<file path="src/rtl/traffic_light_monitor.sv">
// traffic_light_monitor: watches two lamp heads for encoding, conflict, sequence and dwell faults.
// Define MONITOR_FLASH_EN to make flash_red blink every FLASH_HALF cycles in FAULT instead of holding 1.
module traffic_light_monitor #(
    parameter int MIN_GREEN  = 10,
    parameter int MIN_YELLOW = 3,
    parameter int MAX_DWELL  = 40,
    parameter int FLASH_HALF = 4
) (
    input  logic       clk,
    input  logic       rst,
    input  logic [2:0] NS_light,
    input  logic [2:0] EW_light,
    input  logic       fault_clr,
    output logic       fault,
    output logic [2:0] fault_code,
    output logic       flash_red,
    output logic [7:0] cycle_count
);
    typedef enum logic [1:0] {INIT, RUN, FAULT} state_t;
    localparam logic [2:0] RED = 3'b100, YEL = 3'b010, GRN = 3'b001;
    state_t     st;
    logic [1:0] pat;
    logic [7:0] dwell;
    logic [7:0] flash_cnt;
    logic       first;
    logic       gr, yr, rg, ry, legal, run, hold, succ, enc_bad, conf_bad, short_bad, flash_wrap;
    logic [1:0] pidx;
    logic [2:0] code;
    always_comb begin
        gr = NS_light == GRN && EW_light == RED;
        yr = NS_light == YEL && EW_light == RED;
        rg = NS_light == RED && EW_light == GRN;
        ry = NS_light == RED && EW_light == YEL;
        legal = gr | yr | rg | ry;
        pidx = gr ? 2'd0 : yr ? 2'd1 : rg ? 2'd2 : 2'd3;
        run = st == RUN;
        hold = legal && pidx == pat;
        succ = legal && pidx == pat + 2'd1;
        enc_bad = !$onehot(NS_light) || !$onehot(EW_light);
        conf_bad = NS_light != RED && EW_light != RED;
        // pattern index bit 0 marks the yellow phases (YR, RY)
        short_bad = succ && !first && (pat[0] ? dwell < 8'(MIN_YELLOW) : dwell < 8'(MIN_GREEN));
        code = (st == FAULT) ? 3'd0 :
               enc_bad ? 3'd1 :
               conf_bad ? 3'd2 :
               (run && !hold && !succ) ? 3'd3 :
               (run && short_bad) ? 3'd4 :
               (run && hold && dwell == 8'(MAX_DWELL)) ? 3'd5 : 3'd0;
        flash_wrap = flash_cnt == 8'(FLASH_HALF - 1);
    end
    always_ff @(posedge clk) begin
        if (rst) begin
            st          <= INIT;
            fault       <= 1'b0;
            fault_code  <= 3'd0;
            flash_red   <= 1'b0;
            cycle_count <= 8'd0;
            dwell       <= 8'd0;
            flash_cnt   <= 8'd0;
            pat         <= 2'd0;
            first       <= 1'b0;
        end else if (code != 3'd0) begin
            st         <= FAULT;
            fault      <= 1'b1;
            fault_code <= code;
            flash_red  <= 1'b1;
            flash_cnt  <= 8'd0;
        end else begin
            case (st)
                INIT: if (legal) begin
                    st    <= RUN;
                    pat   <= pidx;
                    dwell <= 8'd1;
                    first <= 1'b1;
                end
                RUN: if (succ) begin
                    pat   <= pidx;
                    dwell <= 8'd1;
                    first <= 1'b0;
                    if (pat == 2'd3) cycle_count <= cycle_count + 8'd1;
                end else begin
                    dwell <= (dwell == 8'hFF) ? dwell : dwell + 8'd1;
                end
                FAULT: if (fault_clr) begin
                    st         <= INIT;
                    fault      <= 1'b0;
                    fault_code <= 3'd0;
                    flash_red  <= 1'b0;
                    dwell      <= 8'd0;
                    flash_cnt  <= 8'd0;
                end else begin
                    flash_cnt <= flash_wrap ? 8'd0 : flash_cnt + 8'd1;
`ifdef MONITOR_FLASH_EN
                    flash_red <= flash_wrap ? ~flash_red : flash_red;
`else
                    flash_red <= 1'b1;
`endif
                end
                default: st <= INIT;
            endcase
        end
    end
endmodule

</file>
<file path="config.mk">
export PLATFORM = asap7
export DESIGN_NAME = traffic_light_monitor
export DESIGN_NICKNAME = d
export VERILOG_FILES = /design/src/rtl/traffic_light_monitor.sv
export SDC_FILE = /design/constraint.sdc
export NUM_CORES = 1
export LEC_CHECK = 0
export BUFFER_PORTS_ARGS = -buffer_cell BUFx2_ASAP7_75t_R
export CELL_PAD_IN_SITES_DETAIL_PLACEMENT = 1
export CELL_PAD_IN_SITES_GLOBAL_PLACEMENT = 2
export CORE_MARGIN = 1
export CORE_UTILIZATION = 35
export CORNER = BC
export CTS_BUF_LIST = BUFx16f_ASAP7_75t_R
export DETAILED_ROUTE_END_ITERATION = 7
export GPL_ROUTABILITY_DRIVEN = 0
export GPL_TIMING_DRIVEN = 0
export HOLD_SLACK_MARGIN = 6.0
export PLACE_DENSITY = 0.75
export SYNTH_ARGS = -nofsm -noshare
export SYNTH_HDL_FRONTEND = slang
export SYNTH_SLANG_ARGS = --single-unit
</file>
<file path="constraint.sdc">
# times in ps, capacitances in fF
create_clock -name clk -period 248 [get_ports clk]
set_input_delay 12.4 -clock clk [delete_from_list [all_inputs] [get_ports clk]]
set_output_delay 12.4 -clock clk [all_outputs]
set_load 10 [all_outputs]
</file>
# --- Word level (Yosys, flattened, before mapping) ---
# Index checks and enable logic that the tools add are counted.
# W data, S select, Z words.
word_totals:
  register_bits: 26
  input_bits: 9
  elab_cells: 114
op_classes:
  n_addsub: 7
  n_lt_le_gt_ge: 2
  n_eq_ne: 24
  mux: 34
  bitwise_logic: 5
  n_reduce_logical: 33
ops:
  columns: ["operator", "count"]
  rows:
  - ["$mux W8", 4]
  - ["$mux W3", 9]
  - ["$pmux W8 S3", 1]
  - ["$add A8 B1 Y8 const B", 2]
  - ["$logic_and A1 B1 Y1", 14]
  - ["$mux W2", 7]
  - ["$ne A3 B3 Y1 const B", 4]
  - ["$mux W1", 10]
  - ["$eq A8 B6 Y1 const B", 1]
  - ["$eq A8 B8 Y1 const B", 1]
  - ["$lt A8 B2 Y1 const B", 1]
  - ["$lt A8 B4 Y1 const B", 1]
  - ["$reduce_and A4 Y1", 2]
  - ["$eq A2 B1 Y1 const B", 3]
  - ["$eq A3 B1 Y1 const B", 2]
  - ["$eq A3 B2 Y1 const B", 2]
  - ["$eq A3 B3 Y1 const B", 2]
  - ["$pmux W2 S3", 1]
  - ["$reduce_and A3 Y1", 2]
  - ["$reduce_bool A2 Y1", 3]
  - ["$reduce_bool A3 Y1", 2]
  - ["$logic_not A1 Y1", 5]
  - ["$reduce_and A5 Y1", 1]
  - ["$add A1 B1 Y2", 2]
  - ["other kinds (15)", 23]

# --- Logic depth before layout (Yosys ltp) ---
# Gate-level depths: netlist of run 1.
logic_depth:
  word_depth: 18
  depth_mapped: 10
  depth_no_buf: 8

# --- Least setup slack after synthesis of run 1 ---
# Ideal clock, no wire load.
synth_timing:
  path_type: "register to register"
  from: "register st[0]"
  to: "register dwell[1]"
  setup_time_ps: 15.3
  arrival_ps: 258.8
  required_time_ps: 232.7
  setup_slack_ps: -26.0
  stages_incl_launch_ff: 9
  path_buffers: 1
  period_less_slack_ps: 274.0
  cell_sequence: "DFFHQNx1 > INVx1 > AND2x2 > BUFx2 > AND3x1 > OR4x2 > AOI211x1 > AND4x2 > AO32x2"
synth_via:
  elab_chain_cells: 12
  word_cells_on_any_way: 22
  classes_between: "eq/ne: 5; mux: 7; bitwise: 1; reduce/logical: 9"
synth_rtl:
  columns: ["element", "line_no", "source"]
  rows:
  - ["from (decl)", "21", "state_t st;"]
  - ["from (signal assigned)", "53", "st <= INIT;"]
  - ["from (signal assigned)", "63", "st <= FAULT;"]
  - ["from (signal assigned)", "71", "st <= RUN;"]
  - ["$eq A2 B1 Y1", "36, 69", null]
  - ["$logic_and A1 B1 Y1 (2 in a row)", "48", "(run && hold && dwell == 8'(MAX_DWELL)) ? 3'd5 : 3'd0;"]
  - ["$mux W3", "48", null]
  - ["$mux W3", "47", "(run && short_bad) ? 3'd4 :"]
  - ["$mux W3", "46", "(run && !hold && !succ) ? 3'd3 :"]
  - ["$mux W3", "45", "conf_bad ? 3'd2 :"]
  - ["$mux W3", "44", "enc_bad ? 3'd1 :"]
  - ["$mux W3", "43", "code = (st == FAULT) ? 3'd0 :"]
  - ["$reduce_bool A3 Y1", "62", "end else if (code != 3'd0) begin"]
  - ["$not A1 Y1 (no source line)", null, null]
  - ["$reduce_and A5 Y1 (no source line)", null, null]
  - ["to (signal assigned)", "82", "dwell <= (dwell == 8'hFF) ? dwell : dwell + 8'd1;"]
  - ["to (decl)", "23", "logic [7:0] dwell;"]
# Several ways; a longest one is shown, not always the timed one.
# A chain may end at the register's enable or synchronous reset.

# --- Worst setup path after layout of run 1 ---
layout_timing:
  from: "input NS_light[2]"
  to: "register dwell[1]"
layout_via:
  elab_chain_cells: 18
  word_cells_on_any_way: 45
  classes_between: "add/sub: 1; eq/ne: 9; mux: 11; bitwise: 4; reduce/logical: 20"
layout_rtl:
  columns: ["element", "line_no", "source"]
  rows:
  - ["from (decl)", "11", "input logic [2:0] NS_light,"]
  - ["$eq A3 B3 Y1", "32, 33", null]
  - ["$logic_and A1 B1 Y1", "32", "rg = NS_light == RED && EW_light == GRN;"]
  - ["$mux W1", "35", "pidx = gr ? 2'd0 : yr ? 2'd1 : rg ? 2'd2 : 2'd3;"]
  - ["$mux W2 (2 in a row)", "35", null]
  - ["$eq A2 B2 Y1 (on tied branches)", "37, 38", null]
  - ["$logic_and A1 B1 Y1 (on tied branches)", "37, 38", null]
  - ["$logic_and A1 B1 Y1 (on tied branches) (2 in a row)", "48, 42", null]
  - ["$mux W3 / $logic_and A1 B1 Y1 (equally long branches)", "48, 47", null]
  - ["$mux W3", "47", null]
  - ["$mux W3", "46", null]
  - ["$mux W3", "45", null]
  - ["$mux W3", "44", null]
  - ["$mux W3", "43", null]
  - ["$reduce_bool A3 Y1", "62", null]
  - ["$not A1 Y1 (no source line)", null, null]
  - ["$reduce_and A5 Y1 (no source line)", null, null]
# Several ways; a longest one is shown, not always the timed one.

==> run summary, run 1 <==
- 0 — Remaining Overflow, GRT
- 98.5% — Final Cycle Share
- simple AND/OR/NAND/NOR gates — family of cells with the greatest summed delay on the critical path
- 306 — net count reported at finish
- 29.9 µm² — area of the mapped netlist
- 0 — final hold violation count
- input port to register — Hold Path Class
- 25.3 nW — leakage component of the power
- 0 — Detail Route Antenna Nets
- 1 — Synthesis Warnings
- 4 ps — worst reg2reg setup slack
- 81.8 µm² — area inside the core boundary
- 0 — antenna diode count
- 7 — largest fanout of any net on the critical path
- 3 — CP bufs+invs
- 10 — cell count along the critical path
- 4.09 GHz — Achievable Freq
- 5.17 mV — IR Drop Worst-Case VDD
- 44.8% — share of the core filled with cells
- 265 ps — Critical Path AT
- 11.2 µm — Die Span X
- 4 — iteration count of the initial detailed-routing pass
- 36.5% — Initial Utilization
- 1.87 µm — Routed WL per cell
- 11.2 µm — Die Ht
- 2 — clk buf depth
- AND5x2_ASAP7_75t_R — Slowest-stage cell, CP
- completed — run status
- 0 — total setup violations reported at the end of the flow
- 244 ps — minimum clock period after layout
- 6.67% — Total GRT Usage
- 2415 — number of vias in the routed layout
- 3 — TritonCTS Buffers
- 676 µm — routed wire length
- 9 — worst reg-to-reg path cell count
- 39.9% — share of final-layout standard cells stronger than drive strength 1
- true — setup repair after global routing missed its margin
- input port — crit path launch type
- 3.60 ps — Setup WS post-layout
- 462 µW — Power, Total
- 0.119 µm² — Mean Syn Cell Area
- 260 — synthesized net count
- register — endpoint type of the worst setup path
- 15.2 ps — hold slack final
- DFFHQNx1_ASAP7_75t_R — Most used DFF post-synth
- DFFHQNx1_ASAP7_75t_R 25%, NOR2x1_ASAP7_75t_R 7.9%, AND3x1_ASAP7_75t_R 5.3% — cell types occupying the most area after synthesis
- 0% — share of synthesized flip-flops with an asynchronous set or reset
- 25.4% — area share of the largest cell type after synthesis
- 11 ps — clock slew seen by the registers of the worst setup and hold paths
- 126 µm² — total die area
- 41 — Distinct cells, synth
- 22 — total I/O pin count
- 6.67 — Vias per Instance
- 0 — Post-route DRC
- 251 — synthesized instance count
- 26 — Synth Register Bits
- DFFHQNx1_ASAP7_75t_R — cell taking the most area after synthesis
- 19.9 µm² — area taken by multi-input logic gates
- 1090 µm — wire length of the first global-routing pass
- 33 — Cell Rows
- 45 — initial drt markers
- 7.63 µm² — register area
- 25.4% — sequential fraction of the synthesis area
- 84.6% — slew margin rel.
- 495 µm — DPL Wire Length
- 269 ps — required time of the critical path
- input port to register — startpoint-to-endpoint class of the critical path
- 1 — CTS H-tree lvls
- 0 — Final Max Tran Viols
- 19 — port bufs
- 567 — fillers
- 2.54 ps — setup skew after layout
- 30 ps — clock latency of the later-clocked register in the worst-skew pair
- 2300 — number of global-route vias before repair
- 0 — Max-Cap Viols
- 26 — CTS sink cnt
- -58.9 ps — setup slack at placement
- 39 ps — Largest stage delay, worst path
- 12600 mW/mm² — power per unit of standard cell area
- 22.8% — Layout Area Growth over Synthesis
- 4 — WHS Path Cells
- BUFx16f_ASAP7_75t_R — clock tree root buffer cell
- built — TritonCTS clock tree
- 15 — maximum number of pins on one net before global-route repair
- 49.3 ps — worst slew pin tran
- BUFx2, INVx1, AND5x2, NOR3x1, AO32x1, OR4x2, AOI211x1, BUFx6f, AND4x2, AO32x2 — cell chain of the critical path
where the power goes:
part | internal, mW | switching (mW) | total, mW | leakage [nW]
registers | 0.168 | 0.00377 | 0.172 | 4.39
clock network | 0.112 | 0.0604 | 0.172 | 1.01
logic | 0.0500 | 0.0685 | 0.118 | 19.9
cells in the final DEF (no fill, tap or decap), types with 6 or more instances in the layout:
| cell | instances |
|---|---|
| AND2x2_ASAP7_75t_R | 6 |
| AND3x1_ASAP7_75t_R | 17 |
| AND4x2_ASAP7_75t_R | 7 |
| AO21x1_ASAP7_75t_R | 15 |
| AOI21x1_ASAP7_75t_R | 8 |
| BUFx2_ASAP7_75t_R | 23 |
| BUFx3_ASAP7_75t_R | 24 |
| DFFHQNx1_ASAP7_75t_R | 23 |
| INVx1_ASAP7_75t_R | 30 |
| NAND2x1_ASAP7_75t_R | 13 |
| NOR2x1_ASAP7_75t_R | 27 |
| OA21x2_ASAP7_75t_R | 6 |
| OA31x2_ASAP7_75t_R | 7 |
| OR2x2_ASAP7_75t_R | 7 |
| OR3x1_ASAP7_75t_R | 13 |
registers in the layout (all words and copies together) (netlist names):
signal,flops
fault,1
st,2
fault_code,3
cycle_count,8
first,1
dwell,8
pat,2
flash_red,1
worst reg2reg max path, stage by stage, from the launching register on:
cell                  delay [ps]
DFFHQNx2_ASAP7_75t_R          46
INVx3_ASAP7_75t_R             10
AND2x2_ASAP7_75t_R            16
BUFx3_ASAP7_75t_R             19
AND3x2_ASAP7_75t_R            19
OR4x2_ASAP7_75t_R             33
AOI211x1_ASAP7_75t_R          15
BUFx6f_ASAP7_75t_R            17
AND4x2_ASAP7_75t_R            38
AO32x2_ASAP7_75t_R            23
metrics by stage:
step	TNS, ps	area (µm²)	cells
global placement	-1111	33.4	336
finish	0	36.7	362
floorplan	-184	30.1	251
global route	-1.67	36.7	362
detailed placement	-1101	33.4	336
CTS	0	35.8	354
logic make-up after synthesis:
family                    share of synthesized area, %
xor gates and xnor gates                          1.71
and+or+nand+nor                                   37.8
DFF                                               25.4
AOI/OAI and AO/OA                                 27.0
buffers and inverters                             8.11
final timing paths:
path	from	to
min	fault_clr	st[1]
max reg2reg	st[0]	dwell[1]
min reg2reg	fault_code[2]	fault_code[2]
max	NS_light[2]	dwell[1]
routing by layer:
layer | vias up | wire (µm) | GRT usage, %
M7 | - | 0 | 0
M4 | 16 | 39 | 1.45
M5 | 0 | 14 | 1.31
M1 | 984 | - | -
M3 | 99 | 326 | 13.1
M6 | 0 | 0 | 0
M2 | 1316 | 295 | 16.5
cell type report:
cell class	instances	share of cell area (%)
Tap cell	66	5.25
Timing Repair Buffer	41	9.15
Clock inverter	1	0.159
Buffer	12	3.78
Inverter	32	3.94
Multi-Input combinational cell	181	54.3
Clock buffer	3	2.63
Sequential cell	26	20.8
synthesized netlist by cell type (2+ instances only):
cell	count
OA31x2_ASAP7_75t_R	7
OR5x1_ASAP7_75t_R	4
AO21x2_ASAP7_75t_R	3
AND3x1_ASAP7_75t_R	18
AND2x2_ASAP7_75t_R	6
AOI211x1_ASAP7_75t_R	4
NOR2x1_ASAP7_75t_R	27
AND4x2_ASAP7_75t_R	7
OAI21x1_ASAP7_75t_R	3
NAND2x1_ASAP7_75t_R	13
BUFx6f_ASAP7_75t_R	2
BUFx2_ASAP7_75t_R	10
OR4x1_ASAP7_75t_R	4
AO31x2_ASAP7_75t_R	2
OR2x2_ASAP7_75t_R	7
AO32x1_ASAP7_75t_R	3
OA21x2_ASAP7_75t_R	6
DFFHQNx1_ASAP7_75t_R	26
AOI21x1_ASAP7_75t_R	8
NOR3x1_ASAP7_75t_R	3
AND5x1_ASAP7_75t_R	4
INVx1_ASAP7_75t_R	32
OR3x1_ASAP7_75t_R	13
OA211x2_ASAP7_75t_R	4
AND4x1_ASAP7_75t_R	4
AO21x1_ASAP7_75t_R	16
repair_timing:
item	in CTS	in global routing
setup endpoints to repair	24	16
hold buffers	1	0
pin swaps	5	2
setup buffers	13	7
resized for setup	10	3
gates cloned	0	1
endpoints found under the hold margin	1	0
Note: power is estimated with default switching activity, not from simulation.
==> run 2, diff against run 1 <==
SETUP_SLACK_MARGIN = 10.0   (was unset)
==> run summary, run 2 (same netlist as run 1, synthesis figures left out) <==
- 60 — initial drt markers
- 1170 µm — wire length of the first global-routing pass
- 7.17% — Total GRT Usage
- 0 — Max-Cap Viols
- 0 — Final Max Tran Viols
- 44.1% — share of final-layout standard cells stronger than drive strength 1
- 2392 — number of global-route vias before repair
- built — TritonCTS clock tree
- DFFHQNx2_ASAP7_75t_R — Slowest-stage cell, CP
- BUFx6f_ASAP7_75t_R — Crit path top cell by count
- 29 x INVx1_ASAP7_75t_R, 28 x BUFx3_ASAP7_75t_R, 26 x NOR2x1_ASAP7_75t_R — commonest non-fill, non-tap cells in the layout
- 11.2 µm — Die Ht
- 12100 mW/mm² — power per unit of standard cell area
- 58.1 ps — worst slew pin tran
- 81.8 µm² — area inside the core boundary
- 0 — total setup violations reported at the end of the flow
- 33 — Cell Rows
- 16.1 ps — hold slack final
- 1.98 µm — Routed WL per cell
- 47.4% — share of the core filled with cells
- 37.2% — proportion of power drawn by the clock network
- 15 — maximum number of pins on one net before global-route repair
- 38.7 µm² — area of all placed cells without fillers
- register — crit path launch type
- register to register — startpoint-to-endpoint class of the critical path
- register — endpoint type of the worst setup path
- 264 ps — Critical Path AT
- 6.16 mV — IR Drop Worst-Case VDD
- 138 µW — power spent charging and discharging nets
- 336 — total instance count after detailed placement
- true — setup repair after global routing missed its margin
- 7 — largest fanout of any net on the critical path
- 29.7% — Layout Area Growth over Synthesis
- 4.12 GHz — Achievable Freq
- 372 — Non-Filler Instances
- 2 — clk buf depth
- input port to register — Hold Path Class
- 26.3% — power share of the combinational group
- 11.2 µm — Die Span X
- 2.39 ps — setup skew after layout
- 738 µm — routed wire length
- 332 µW — Internal
- 3 — TritonCTS Buffers
- 22 — total I/O pin count
- 2469 — number of vias in the routed layout
- simple AND/OR/NAND/NOR gates — family of cells with the greatest summed delay on the critical path
- 6.64 — Vias per Instance
- 0 — Post-route DRC
- 126 µm² — total die area
- 97.8% — Final Cycle Share
- 1 — CTS H-tree lvls
- 19 — port bufs
- 0 — final hold violation count
- 3 — iteration count of the initial detailed-routing pass
- completed — run status
- 269 ps — required time of the critical path
- 3 — CP bufs+invs
- 36.5% — sequential share of power
- INVx3, BUFx6f, AND3x1, AO32x1, OR4x2, AOI211x1, BUFx6f, AND4x2, AO32x2 — cell chain of the critical path
- 29.4% — Switching Share
- 11 ps — clock slew seen by the registers of the worst setup and hold paths
- 36.5% — Initial Utilization
- 316 — net count reported at finish
- 0 ps — Final TNS setup
- 30 ps — clock latency of the later-clocked register in the worst-skew pair
- 242 ps — minimum clock period after layout
- 33.4 µm² — instance area at placement
- 0 — antenna diode count
- 28.2 nW — leakage component of the power
- 507 µm — DPL Wire Length
- 46 ps — Largest stage delay, worst path
- BUFx16f_ASAP7_75t_R — clock tree root buffer cell
- cycle_count: 8 flops, dwell: 8 flops, fault_code: 3 flops — leading registers by flop count
- 0 — Detail Route Antenna Nets
- 81.8% — slew margin rel.
- INVx1_ASAP7_75t_R — most common library cell in the layout ignoring fill and taps
- 26 — CTS sink cnt
- 0 — Remaining Overflow, GRT
run 2: changes by cell type in the layout (fill, tap and decap cells not counted), sizes merged:
cell and change:
BUF +10
run 2: power by group through the flow:
stage                     sequential, mW  clock (mW)  combinational, mW
after floorplan                    0.176           0             0.0872
after global placement             0.176           0              0.105
after detailed placement           0.176           0              0.105
after CTS                          0.172       0.177              0.118
after global routing               0.172       0.180              0.128
final                              0.171       0.175              0.123
run 2: what timing repair did:
action                     in CTS  in global routing
hold buffers                    1                  0
setup buffers                  22                  8
gates cloned                    0                  1
gates resized for setup        17                 15
pin swaps                       8                 15
hold endpoints to repair        1                  0
setup endpoints to repair      24                 20
run 2: final cells by class:
cell class                 count  area [µm²]
fill                         572        43.1
multi-input combinational    181        20.6
sequential                    26        7.64
timing repair buffer          51        4.52
tap                           66        1.92
buffer                        12        1.56
inverter                      32        1.46
clock buffer                   3       0.962
clock inverter                 1      0.0583
run 2: per-stage QoR:
step | total power, mW | setup WS, ps
2_1_floorplan | 0.263 | -19.1
3_3_place_gp | 0.281 | -60.2
3_5_place_dp | 0.281 | -59.5
4_1_cts | 0.467 | 6.65
5_1_grt | 0.480 | 2.23
6_report | 0.470 | 5.51
run 2: worst min-delay path, stage by stage:
cell	delay, ps
BUFx2_ASAP7_75t_R	10
BUFx2_ASAP7_75t_R	14
OR3x1_ASAP7_75t_R	14
AOI21x1_ASAP7_75t_R	7
run 2: path summary, 6_finish.rpt:
path / endpoint / slack (ps) / cells past startpoint / from
setup / recovery: dwell[1] / 6 / 9 / st[0]
hold / removal: st[1] / 16 / 4 / fault_clr
setup reg to reg: dwell[1] / 6 / 9 / st[0]
hold reg to reg: fault_code[1] / 45 / 2 / fault_code[1]
run 2: layer usage:
layer,vias up,track usage [%],wire [µm],part of all wire [%]
M3,89,14.6,366,50
M1,1002,-,-,-
M2,1361,17.6,321,43
M5,0,0.804,13,1.8
M4,17,1.58,36,4.9
M7,-,0,0,0
M6,0,0,0,0
==> run 3, diff against run 2 <==
CAP_MARGIN = 40   (was unset)
REMOVE_ABC_BUFFERS = 1   (was unset)
SETUP_SLACK_MARGIN = 50.0   (was 10.0)
==> run summary, run 3 (same netlist as run 1, synthesis figures left out) <==
- completed — run status
- -109 ps — setup slack at placement
- 43.8% — share of final-layout standard cells stronger than drive strength 1
- 36.5% — Initial Utilization
- 458 µm — DPL Wire Length
- 467 µW — Power, Total
- simple AND/OR/NAND/NOR gates — family of cells with the greatest summed delay on the critical path
- 6.68% — Total GRT Usage
- 21 — port bufs
- BUFx3_ASAP7_75t_R — most common library cell in the layout ignoring fill and taps
- 0 — CP bufs+invs
- 30 ps — clock latency of the later-clocked register in the worst-skew pair
- 25.1% — Layout Area Growth over Synthesis
- 0 — Remaining Overflow, GRT
- built — TritonCTS clock tree
- 238 ps — minimum clock period after layout
- 66.9% — slew margin rel.
- 259 ps — Critical Path AT
- 1.36% — Global Route M4 Usage
- BUFx16f_ASAP7_75t_R — clock tree root buffer cell
- 22 — total I/O pin count
- 2 — clk buf depth
- 7 — largest fanout of any net on the critical path
- 34 — initial drt markers
- 2242 — number of global-route vias before repair
- 3 — TritonCTS Buffers
- OR5x1, OR5x1, OAI21x1, AO22x2, AO31x2, OR3x2, OA31x2, AO21x1 — cell chain of the critical path
- 0 — Max-Cap Viols
- register — crit path launch type
- register to register — startpoint-to-endpoint class of the critical path
- 126 µm² — total die area
- 307 — net count reported at finish
- 3.30 mV — IR Drop Worst-Case VDD
- 33 — Cell Rows
- 6.72 — Vias per Instance
- 1080 µm — wire length of the first global-routing pass
- 7.14 ps — hold slack final
- 46 ps — Largest stage delay, worst path
- true — setup repair after global routing missed its margin
- 15.6% — global routing usage on M2
- DFFHQNx2_ASAP7_75t_R — Slowest-stage cell, CP
- 2.42 ps — setup skew after layout
- 81.8 µm² — area inside the core boundary
- 26.4 nW — leakage component of the power
- M2 — layer with the highest usage
- 26 — CTS sink cnt
- 0 — total setup violations reported at the end of the flow
- 0 — antenna diode count
- OR5x1_ASAP7_75t_R — Crit path top cell by count
- register — endpoint type of the worst setup path
- 0 — Final Max Tran Viols
- 30 x BUFx3_ASAP7_75t_R, 29 x INVx1_ASAP7_75t_R, 25 x NOR2x1_ASAP7_75t_R — commonest non-fill, non-tap cells in the layout
- 10.4 ps — Setup WS post-layout
- 11.2 µm — Die Span X
- input port to register — Hold Path Class
- 106 ps — worst slew pin tran
- 0 — Post-route DRC
- 697 µm — routed wire length
- cycle_count: 8 flops, dwell: 8 flops, fault_code: 3 flops — leading registers by flop count
- 95.8% — Final Cycle Share
- 1 — CTS H-tree lvls
- 23 — maximum number of pins on one net before global-route repair
- 0 — CTS Hold Buffers Added
- 0 — Detail Route Antenna Nets
- 0 — final hold violation count
- 2438 — number of vias in the routed layout
- 4.21 GHz — Achievable Freq
- 12500 mW/mm² — power per unit of standard cell area
- 270 ps — required time of the critical path
- 10 ps — clock slew seen by the registers of the worst setup and hold paths
- 1.92 µm — Routed WL per cell
- 13.9% — global routing M3 resource utilization
- 11.2 µm — Die Ht
- 2 — iteration count of the initial detailed-routing pass
-- run 3: what timing repair did --
action	in CTS	in global routing
pin swaps	23	24
setup buffers	20	12
setup endpoints to repair	26	26
resized for setup	20	9
cloned	1	0
-- run 3: worst min-delay path, delay by kind of cell --
family / cells / cell delay [ps]
AND/OR/NAND/NOR: 1 / 13
buffers and inverters: 1 / 13
AO/OA/AOI/OAI: 1 / 6
-- run 3: path summary, 6_finish.rpt --
check	from	end	slack, ps	cells after the start
max reg2reg	dwell[0]	dwell[5]	10	8
min	fault_clr	st[1]	7	3
max	dwell[0]	dwell[5]	10	8
min reg2reg	fault_code[2]	fault_code[2]	46	2
-- run 3: per-layer routing --
layer / up-vias / part of all wire (%) / wire (µm)
M1: 985 / - / -
M2: 1357 / 42 / 290
M3: 80 / 51 / 353
M4: 16 / 5.5 / 38
M5: 0 / 2.2 / 15
M6: 0 / 0 / 0
M7: - / 0 / 0
-- run 3: layout make-up --
cell class | count | area, µm²
repair buffers | 54 | 4.67
multi-input cells | 181 | 20.6
clock buffers | 3 | 0.962
inverters | 32 | 1.46
fillers | 578 | 44.4
clock inverters | 1 | 0.0729
flip-flops and latches | 26 | 7.67
well taps | 66 | 1.92
-- run 3: stage by stage --
step	utilization, %	area, µm²	TNS [ps]	std cells
after floorplan	-	28.8	-1262	239
after global placement	39.5	32.3	-2107	326
after detailed placement	39.5	32.3	-2122	326
after CTS	44.0	36.0	0	351
after global routing	45.7	37.4	0	363
final	45.7	37.4	0	363
-- run 3: report_power, final --
group | switching, mW | internal (mW)
registers | 0.00639 | 0.168
clock network | 0.0654 | 0.113
logic | 0.0672 | 0.0470
total | 0.139 | 0.328
